[config.mk]
export PLATFORM = ihp-sg13g2
export DESIGN_NAME = demultiplexer_1x4
export DESIGN_NICKNAME = d
export VERILOG_FILES = /design/src/rtl/demultiplexer_1x4.sv
export SDC_FILE = /design/constraint.sdc
export NUM_CORES = 1
export LEC_CHECK = 0
export ABC_AREA = 1
export BUFFER_PORTS_ARGS = -buffer_cell sg13g2_buf_4
export CAP_MARGIN = 20
export CORE_ASPECT_RATIO = 1.2
export CORE_MARGIN = 25
export CORE_UTILIZATION = 25
export CTS_CLUSTER_DIAMETER = 200
export DETAILED_ROUTE_END_ITERATION = 16
export PLACE_DENSITY = 0.43
export SYNTH_ARGS = -nofsm -noshare
export SYNTH_HDL_FRONTEND = slang
export SYNTH_SLANG_ARGS = --single-unit
[constraint.sdc]
create_clock -name clk -period 1.1 [get_ports clk]
set_input_delay 0 -clock clk [delete_from_list [all_inputs] [get_ports clk]]
set_output_delay 0 -clock clk [all_outputs]
set_load 0.01 [all_outputs]
[src/rtl/demultiplexer_1x4.sv]
`timescale 1ns/1ps
`default_nettype none
// ============================================================================
// Module      : demultiplexer_1x4
// Description : Registered 1-to-4 stream demultiplexer. One valid/ready input
//               is steered to one of four valid/ready output channels chosen
//               by a 2-bit select. Broadcast mode loads all four channels at
//               once. Each channel has a single-entry holding register and a
//               wrapping delivered-word counter for debug.
//
// Ports       : clk                  rising-edge clock
//               rst_n                asynchronous active-low reset
//               in_valid/in_ready    upstream handshake (in_ready is combinational)
//               in_data [WIDTH]      upstream word
//               s [2]                destination channel select
//               bcast                1 = deliver to all four channels, overrides s
//               out_valid [4]        per-channel holding register full
//               out_ready [4]        per-channel consumer accept
//               out_data0..3 [WIDTH] per-channel holding registers
//               cnt0..3 [CNT_W]      per-channel delivered-word counters
//
// Revision    : 1.0  initial release
// ============================================================================
module demultiplexer_1x4 #(
  parameter int WIDTH = 8,
  parameter int CNT_W = 8
) (
  input  logic             clk,
  input  logic             rst_n,
  input  logic             in_valid,
  output logic             in_ready,
  input  logic [WIDTH-1:0] in_data,
  input  logic [1:0]       s,
  input  logic             bcast,
  output logic [3:0]       out_valid,
  input  logic [3:0]       out_ready,
  output logic [WIDTH-1:0] out_data0,
  output logic [WIDTH-1:0] out_data1,
  output logic [WIDTH-1:0] out_data2,
  output logic [WIDTH-1:0] out_data3,
  output logic [CNT_W-1:0] cnt0,
  output logic [CNT_W-1:0] cnt1,
  output logic [CNT_W-1:0] cnt2,
  output logic [CNT_W-1:0] cnt3
);

  localparam int c_NUM_CH = 4;

  logic [c_NUM_CH-1:0] r_valid;
  logic [WIDTH-1:0]    r_data [c_NUM_CH];
  logic [CNT_W-1:0]    r_cnt  [c_NUM_CH];

  logic [c_NUM_CH-1:0] w_free;
  logic [c_NUM_CH-1:0] w_drain;
  logic [c_NUM_CH-1:0] w_load;
  logic                w_all_free;
  logic                w_sel_free;
  logic                w_in_fire;

  // A channel can take a word if it is empty or is being emptied this cycle;
  // the latter gives back-to-back throughput through the single entry.
  assign w_free     = ~r_valid | out_ready;
  assign w_drain    = r_valid & out_ready;
  assign w_all_free = &w_free;
  assign w_sel_free = w_free[s];

  // Broadcast is all-or-nothing: a single stalled channel holds the word.
  // in_data is deliberately absent from this path.
  assign in_ready  = bcast ? w_all_free : w_sel_free;
  assign w_in_fire = in_valid & in_ready;

  generate
    for (genvar k = 0; k < c_NUM_CH; k++) begin : g_load
      assign w_load[k] = w_in_fire & (bcast | (s == 2'(k)));
    end
  endgenerate

  // Holding registers and valid flags. A load wins over a drain so that a
  // channel being emptied and refilled in the same cycle stays valid.
  always_ff @(posedge clk or negedge rst_n) begin
    if (!rst_n) begin
      r_valid <= '0;
      for (int k = 0; k < c_NUM_CH; k++) begin
        r_data[k] <= '0;
      end
    end else begin
      for (int k = 0; k < c_NUM_CH; k++) begin
        if (w_load[k]) begin
          r_valid[k] <= 1'b1;
          r_data[k]  <= in_data;
        end else if (w_drain[k]) begin
          r_valid[k] <= 1'b0;
        end
      end
    end
  end

  // Delivered-word counters wrap naturally at 2^CNT_W.
  always_ff @(posedge clk or negedge rst_n) begin
    if (!rst_n) begin
      for (int k = 0; k < c_NUM_CH; k++) begin
        r_cnt[k] <= '0;
      end
    end else begin
      for (int k = 0; k < c_NUM_CH; k++) begin
        if (w_drain[k]) begin
          r_cnt[k] <= r_cnt[k] + CNT_W'(1);
        end
      end
    end
  end

  assign out_valid = r_valid;
  assign out_data0 = r_data[0];
  assign out_data1 = r_data[1];
  assign out_data2 = r_data[2];
  assign out_data3 = r_data[3];
  assign cnt0      = r_cnt[0];
  assign cnt1      = r_cnt[1];
  assign cnt2      = r_cnt[2];
  assign cnt3      = r_cnt[3];

endmodule
`default_nettype wire

# --- Yosys cells after proc, flatten, opt, wreduce, memory -nomap -nowiden ---
# Cells that the tools add are included.
totals:
  ff_bits: 68
  input_bits: 18
op_classes:
  n_mux: 11
  n_bitwise: 12
  magnitude_cmp: 1
  addsub: 4
  eq_ne: 3
  n_reduce_logical: 6
op_table:
  columns: ["operator", "n"]
  rows:
  - ["$add 8x1->8 const B", 4]
  - ["$mux 1", 10]
  - ["$reduce_bool 2->1", 4]
  - ["$and 1x1->1", 5]
  - ["$and 4x4->4", 1]
  - ["$eq 2x2->1 const B", 2]
  - ["$not 4->4", 1]
  - ["$or 1x1->1", 4]
  - ["$or 4x4->4", 1]
  - ["$reduce_and 4->1", 1]
  - ["$lt 2x3->1 const B", 1]
  - ["$bmux 1 s2", 1]
  - ["$eq 2x1->1 const B", 1]
  - ["$logic_not 2->1", 1]

# --- Longest topological paths before layout ---
# Gate-level depths: netlist (run 1).
logic_depth:
  word_depth: 8
  depth_mapped: 11

# --- Worst setup path before layout (run 1) ---
# OpenSTA, ideal clock, no wires.
synth_path:
  path_type: "register -> register"
  from: "register r_valid[2] (netlist: out_valid[2])"
  to: "register r_cnt (netlist bit cnt2[7])"
  setup_time_ns: 0.123
  path_stages_with_launch: 7
  path_slack_ns: 0.120
  t_required_ns: 0.977
  t_arrival_ns: 0.857
  path_cell_list: "dfrbpq_1 > nand2_1 > nor2_2 > nand3_1 > nor3_2 > nand2_1 > xnor2_1"
synth_between:
  elab_chain_len: 1
synth_lines:
  columns: ["element", "line", "rtl"]
  rows:
  - ["from (decl)", "49", "logic [c_NUM_CH-1:0] r_valid;"]
  - ["from (signal assigned)", "82", "r_valid <= '0;"]
  - ["from (signal, indexed assignment)", "89", "r_valid[k] <= 1'b1;"]
  - ["from (signal, indexed assignment)", "92", "r_valid[k] <= 1'b0;"]
  - ["$and 4x4->4", "63", "assign w_drain = r_valid & out_ready;"]
  - ["to (signal, indexed assignment)", "107", "r_cnt[k] <= r_cnt[k] + CNT_W'(1);"]
  - ["to (decl)", "51", "logic [CNT_W-1:0] r_cnt [c_NUM_CH];"]
# No other way between the ends.
# A chain may end at the register's enable or synchronous reset.

# --- Worst setup path in the final report (run 1) ---
layout_path:
  from: "register r_cnt (netlist bit cnt3[0])"
  to: "register r_cnt (netlist bit cnt3[4])"
layout_between:
  elab_chain_len: 1
layout_lines:
  columns: ["element", "line"]
  rows:
  - ["$add 8x1->8", "107"]
# No other way between the ends.

==> impl_metrics.json, run 1 <==
{
  "rsz0062_at_grt": "true",
  "setup_slack_ns": -0.02717,
  "final_cell_mix": "buf_4 (88), dfrbpq_1 (66), nand2_1 (60)",
  "drtIter0Drc": 95,
  "drtAntennaViolNets": 0,
  "crit_path_end_kind": "register",
  "worst_pin_slew_ns": 0.2571,
  "drtPass1Iterations": 4,
  "grt_pass1_vias": 2686,
  "clockBufferDepth": 2,
  "cp.arrival_ns": 1.30,
  "maxCapViolations": 0,
  "nNetsFinal": 477,
  "final_common_cell": "buf_4",
  "post-dp-hpwl_um": 10290,
  "port-buffer-count": 86,
  "path_max_fanout": 4,
  "grt_util_metal3_pct": 7.957,
  "ys_ff_latch": 68,
  "r2r-end": "cnt3[4]$_DFFE_PN0P_",
  "grt_max_degree": 17,
  "numCtsBuffers": 17,
  "dp_slack_ns": 0.04022,
  "start_util_pct": 25.73,
  "holdCritPathClass": "input pin to register",
  "fin_cells": 469,
  "layout-drive-gt1-share_pct": 33.69,
  "r2r_start": "cnt3[0]$_DFFE_PN0P_",
  "gp_congestion": 0.5494,
  "synth_area_mm2": 0.005510,
  "wl_per_cell_um": 28.39,
  "p_per_area_mw_per_mm2": 1214,
  "reg2reg_depth": 8,
  "metal4_usage_pct": 0,
  "holdWs_ns": 0.03994,
  "routed_wl_um": 13320,
  "leakagePower_nw": 891.2,
  "metal2_usage_pct": 10.76,
  "fillers": 1354,
  "top_level_ports": 87,
  "synth_top_area_share_pct": 60.45,
  "drv_fanout": 1,
  "htree_levels": 4,
  "clock_latency_ns": 0.30,
  "cp-start-kind": "register",
  "fin_skew_ns": 0.006857,
  "finalMaxSlewViolations": 0,
  "dieArea_mm2": 0.03945,
  "synth_area_leader_cell": "dfrbpq_1",
  "std_cell_rows": 42,
  "die_h_um": 212.6,
  "vias": 2493,
  "coreArea_mm2": 0.02141,
  "drc_errors": 0,
  "fin_crit_ns": 1.127,
  "slew_headroom_pct": 89.74,
  "cts.sinks": 68,
  "min_from": "s[1]",
  "endpoint": "cnt3[4]$_DFFE_PN0P_",
  "synthCells": 284,
  "cts_root_buf": "buf_8",
  "area_growth_pct": 48.67,
  "grt_overflow": 0,
  "antenna_found_initial": 0,
  "path_class": "register to register",
  "synth_warnings": 1,
  "busiest_layer": "Metal2",
  "grt_usage_pct": 4.614,
  "status": "finished with violations",
  "clkTransAtPathRegs_ns": 0.03,
  "setup.worst_path.start": "cnt3[0]$_DFFE_PN0P_",
  "avgSynthCellArea_um2": 19.40,
  "grt_pass1_wl_um": 19250,
  "period_share_pct": 102.5,
  "syn-num-nets": 302,
  "worst-endpoint-required_ns": 1.27,
  "setup_viol": 2,
  "routed_via_density": 5.316,
  "violations": "fanout limit, setup timing",
  "n_antenna_cell": 0,
  "fmax_mhz": 887.2,
  "die_w_um": 185.5,
  "ff2ff_setup_slack_ns": -0.03,
  "cts_tree": "built",
  "hold_viol": 0,
  "nWellTaps": 0,
  "dp_cells": 408,
  "ys_top_cells_by_area": "dfrbpq_1 (60%), nand2_1 (8.2%), nand4_1 (6.3%), nand2_2 (5.3%), xnor2_1 (4.0%)",
  "ys_seq_area_share_pct": 60.45,
  "ys_types": 18,
  "vdd_drop_max_mv": 16.90,
  "tns_ns": -0.04466
}
-- worst max-delay path, stage by stage (launching register included) --
cell      delay (ns)
dfrbpq_2        0.21
nand3_1         0.16
nor3_2          0.17
buf_1           0.11
buf_1           0.07
buf_1           0.06
buf_1           0.06
buf_1           0.07
xor2_1          0.09
-- registers in the layout (all words and copies together) (netlist names) --
| register | cells |
|---|---|
| cnt0 | 8 |
| cnt1 | 8 |
| cnt2 | 8 |
| cnt3 | 8 |
| out_data0 | 8 |
| out_data1 | 8 |
| out_data2 | 8 |
| out_data3 | 8 |
| out_valid | 4 |
-- metrics by stage --
step / util [%] / power [mW] / instance area (um2)
global route: 38.26 / 10.41 / 8192
detailed placement: 32.46 / 6.789 / 6951
finish: 38.26 / 9.947 / 8192
floorplan: - / 5.515 / 5510
global placement: 32.46 / 6.775 / 6951
CTS: 37.38 / 10.02 / 8003
-- cells by family (layout without fill, tap and decap cells) --
logic type | count (synthesis) | in the layout | share of synthesized area (%)
AOI/OAI and AO/OA | 8 | 8 | 1.317
buffers and inverters | 23 | 208 | 5.367
xor gates and xnor gates | 24 | 24 | 6.322
DFF | 68 | 68 | 60.45
and+or+nand+nor | 161 | 161 | 26.54
-- worst min path at each step --
stage	end	slack [ns]	cells past startpoint
after CTS	out_data3[7]$_DFFE_PN0P_	0.03	5
after global placement	cnt2[1]$_DFFE_PN0P_	0.19	3
after global routing	out_data3[6]$_DFFE_PN0P_	0.04	5
after detailed placement	cnt2[1]$_DFFE_PN0P_	0.20	3
after floorplan	cnt0[0]$_DFFE_PN0P_	0.1	0
final	out_data3[7]$_DFFE_PN0P_	0.04	5
-- timing repair --
| item | 4_1_cts | 5_1_grt |
|---|---|---|
| setup buffers | 0 | 18 |
| endpoints found under the hold margin | 45 | 0 |
| resized for setup | 3 | 12 |
| endpoints found under the setup margin | 1 | 20 |
| hold buffers | 14 | 0 |
| pin swaps | 0 | 3 |
-- layer usage --
layer	wire, um	up-vias
Metal2	7163	1134
Metal4	15	0
Metal3	6137	8
Metal1	-	1351
Metal5	0	-
-- final cells by class --
| type | instances | area, um2 | area share (%) |
|---|---|---|---|
| sequential | 68 | 3335 | 40.71 |
| inverter | 11 | 76.20 | 0.9302 |
| timing repair buffer | 168 | 2065 | 25.20 |
| clock buffer | 17 | 749.3 | 9.147 |
| clock inverter | 12 | 65.32 | 0.7973 |
| multi-input combinational | 193 | 1901 | 23.21 |
-- Yosys cell counts --
| cell type | n |
|---|---|
| nand2b_1 | 4 |
| nand2_1 | 62 |
| inv_4 | 3 |
| o21ai_1 | 2 |
| nor2_2 | 2 |
| nand2_2 | 27 |
| buf_4 | 7 |
| dfrbpq_1 | 68 |
| nand3_1 | 11 |
| nor2b_1 | 15 |
| a21oi_1 | 6 |
| xnor2_1 | 15 |
| inv_1 | 8 |
| nor2_1 | 6 |
| nor3_2 | 2 |
| nand4_1 | 32 |
| buf_8 | 5 |
| xor2_1 | 9 |
-- where the power goes --
| group | switching, mW | internal, mW | total (mW) |
|---|---|---|---|
| combinational | 0.850 | 1.21 | 2.06 |
| sequential | 0.388 | 4.37 | 4.76 |
| clock | 0.922 | 2.21 | 3.13 |
| total | 2.16 | 7.79 | 9.95 |
Power figures use the tool's default switching activity.
==> inputs of run 2 (changes only) <==
--- a/config.mk
+++ b/config.mk
@@ -5,7 +5,6 @@
 export SDC_FILE = /design/constraint.sdc
 export NUM_CORES = 1
 export LEC_CHECK = 0
-export ABC_AREA = 1
 export BUFFER_PORTS_ARGS = -buffer_cell sg13g2_buf_4
 export CAP_MARGIN = 20
 export CORE_ASPECT_RATIO = 1.2
@@ -13,7 +12,7 @@
 export CORE_UTILIZATION = 25
 export CTS_CLUSTER_DIAMETER = 200
 export DETAILED_ROUTE_END_ITERATION = 16
-export PLACE_DENSITY = 0.43
+export PLACE_DENSITY = 0.44
 export SYNTH_ARGS = -nofsm -noshare
 export SYNTH_HDL_FRONTEND = slang
 export SYNTH_SLANG_ARGS = --single-unit
==> run 2 against run 1 <==
  * The run ends with fanout limit unresolved
  * Routed wire length shrank 17%
  * Largest power group unchanged
  * Critical path depth shrank 2
  * Hold slack lost 0.0085 ns
  * Via count shrank 23%
  * Clock power is essentially flat
  * Setup slack gained 0.047 ns
  * Largest cell class unchanged
  * Clock-buffer cell count is the same
  * Sequential share of layout area grew 3.2 points
  * Final cell count shrank 23%
==> impl_metrics.json, run 2 <==
{
  "status": "finished with violations",
  "violations": "fanout limit",
  "holdWs_ns": 0.03145,
  "drc_errors": 0,
  "setup_viol": 0,
  "clock_latency_ns": 0.29,
  "worst_pin_slew_ns": 0.2373,
  "p_total_mw": 9.523,
  "fin_cells": 362,
  "tns_ns": 0,
  "postLayoutCellArea_mm2": 0.007588,
  "clockBufferDepth": 2,
  "cp-start-kind": "register",
  "area_growth_pct": 51.85,
  "setup_slack_ns": 0.01951,
  "layout-drive-gt1-share_pct": 33.15,
  "min_from": "bcast",
  "drtAntennaViolNets": 0,
  "vdd_drop_max_mv": 10.78,
  "final_common_cell": "buf_4",
  "r2r-end": "out_data3[1]$_DFFE_PN0P_",
  "cpPeakStageDelay_ns": 0.19,
  "synthTopCellsByCount": "dfrbpq_1 (68), mux2_1 (32), xnor2_1 (20)",
  "cp_slowest_cell": "dfrbpq_2",
  "port-buffer-count": 86,
  "dp_cells": 316,
  "crit_path_end_kind": "register",
  "post-route-util_pct": 39.16,
  "syn-num-nets": 217,
  "final_cell_mix": "buf_4 (89), dfrbpq_1 (66), mux2_1 (32)",
  "numCtsBuffers": 17,
  "rsz0062_at_grt": "true",
  "crit_chain": "nor2b_1, o21ai_1, and3_2, nand4_1, buf_8, mux2_1",
  "n_antenna_cell": 0,
  "std_cell_rows": 40,
  "fillers": 1180,
  "grt_overflow": 0,
  "synth_area_mm2": 0.004997,
  "synth_area_leader_cell": "dfrbpq_1",
  "p_per_area_mw_per_mm2": 1255,
  "routed_via_density": 5.296,
  "fin_crit_ns": 1.080,
  "path_max_fanout": 8,
  "fmax_mhz": 925.5,
  "grt_max_degree": 17,
  "die_h_um": 204.9,
  "ys_top_cells_by_area": "dfrbpq_1 (67%), mux2_1 (12%), xnor2_1 (5.8%), xor2_1 (3.5%), nand2_1 (1.9%)",
  "holdCritPathClass": "input pin to register",
  "period_share_pct": 98.23,
  "synth_warnings": 1,
  "nWellTaps": 0,
  "grt_usage_pct": 4.364,
  "ys_types": 21,
  "leakagePower_nw": 806.6,
  "r2r_start": "out_valid[1]$_DFFE_PN0P_",
  "top_level_ports": 87,
  "htree_levels": 4,
  "cp.arrival_ns": 1.25,
  "cts.sinks": 68,
  "wl_per_cell_um": 30.63,
  "finalMaxSlewViolations": 0,
  "post-dp-hpwl_um": 8662,
  "coreArea_mm2": 0.01938,
  "synth_top_area_share_pct": 66.67,
  "drtIter0Drc": 76,
  "synthCells": 199,
  "placed_cell_area_mm2": 0.006490,
  "slew_headroom_pct": 90.54,
  "ys_ff_latch": 68,
  "drv_fanout": 1,
  "clkTransAtPathRegs_ns": 0.03,
  "start_util_pct": 25.79,
  "ff2ff_setup_slack_ns": 0.02,
  "synth_ff_type": "dfrbpq_1",
  "routed_wl_um": 11090,
  "cts_root_buf": "buf_8",
  "fin_skew_ns": 0.002496,
  "hold_end": "out_valid[2]$_DFFE_PN0P_",
  "min_path_cells": 3,
  "grt_pass1_wl_um": 16560,
  "die_w_um": 179.1,
  "synth.most_common_cell": "dfrbpq_1",
  "hold_viol": 0,
  "worst-endpoint-required_ns": 1.27,
  "gp_congestion": 0.5213,
  "grt_pass1_vias": 2188,
  "avgSynthCellArea_um2": 25.11,
  "reg2reg_depth": 6,
  "cts_tree": "built",
  "vias": 1917,
  "antenna_found_initial": 0,
  "ys_seq_area_share_pct": 66.67,
  "dieArea_mm2": 0.03668,
  "maxCapViolations": 0,
  "dp_slack_ns": 0.00009326,
  "path_class": "register to register",
  "nNetsFinal": 370,
  "drtPass1Iterations": 4
}
## run 2: layer usage
layer / vias up / wire [um] / track usage [%]
Metal1: 1048 / - / -
Metal2: 869 / 5508 / 9.793
Metal3: 0 / 5581 / 7.809
Metal4: 0 / 0 / 0
Metal5: - / 0 / 0
## run 2: worst max-delay path: cells and delay by family, from the launching register on
| family | cells | cell delay, ns |
|---|---|---|
| buffers and inverters | 1 | 0.15 |
| multiplexers | 1 | 0.14 |
| AO/OA/AOI/OAI | 1 | 0.06 |
| flip-flops | 1 | 0.19 |
| AND/OR/NAND/NOR | 3 | 0.43 |
## run 2: cell type report
type,count,area [um2],area share [%]
Clock inverter,12,65.32,0.8608
Multi-Input combinational cell,123,1606,21.16
Inverter,5,27.22,0.3587
Clock buffer,17,749.3,9.876
Sequential cell,68,3335,43.95
Timing Repair Buffer,137,1805,23.79
## run 2: worst max path at each step
stage	from	to	depth (start not counted)
final	out_valid[1]$_DFFE_PN0P_	out_data3[1]$_DFFE_PN0P_	6
after global routing	out_valid[2]$_DFFE_PN0P_	out_data3[1]$_DFFE_PN0P_	6
after CTS	out_valid[1]$_DFFE_PN0P_	out_data1[4]$_DFFE_PN0P_	6
after detailed placement	out_valid[1]$_DFFE_PN0P_	out_data1[2]$_DFFE_PN0P_	6
after global placement	out_valid[1]$_DFFE_PN0P_	out_data3[2]$_DFFE_PN0P_	6
after floorplan	out_valid[0]$_DFFE_PN0P_	out_data2[0]$_DFFE_PN0P_	5
## run 2: logic make-up after synthesis
group,Yosys count,share of synthesized area (%)
DFF,68,66.67
and+or+nand+nor,52,9.659
xor gates and xnor gates,32,9.296
muxes,32,11.62
buffers and inverters,8,1.416
AOI/OAI and AO/OA,7,1.344
## run 2: report_power, final
group	total, mW	switching, mW	internal, mW
registers	4.61	0.319	4.29
clock network	3.12	0.913	2.20
logic	1.80	0.661	1.13
## run 2: repair_timing
item / 4_1_cts / 5_1_grt
cloned: 0 / 0
setup endpoints to repair: 3 / 37
hold buffers: 14 / 0
pin swaps: 1 / 4
resized for setup: 1 / 7
endpoints found under the hold margin: 48 / 0
setup buffers: 1 / 2
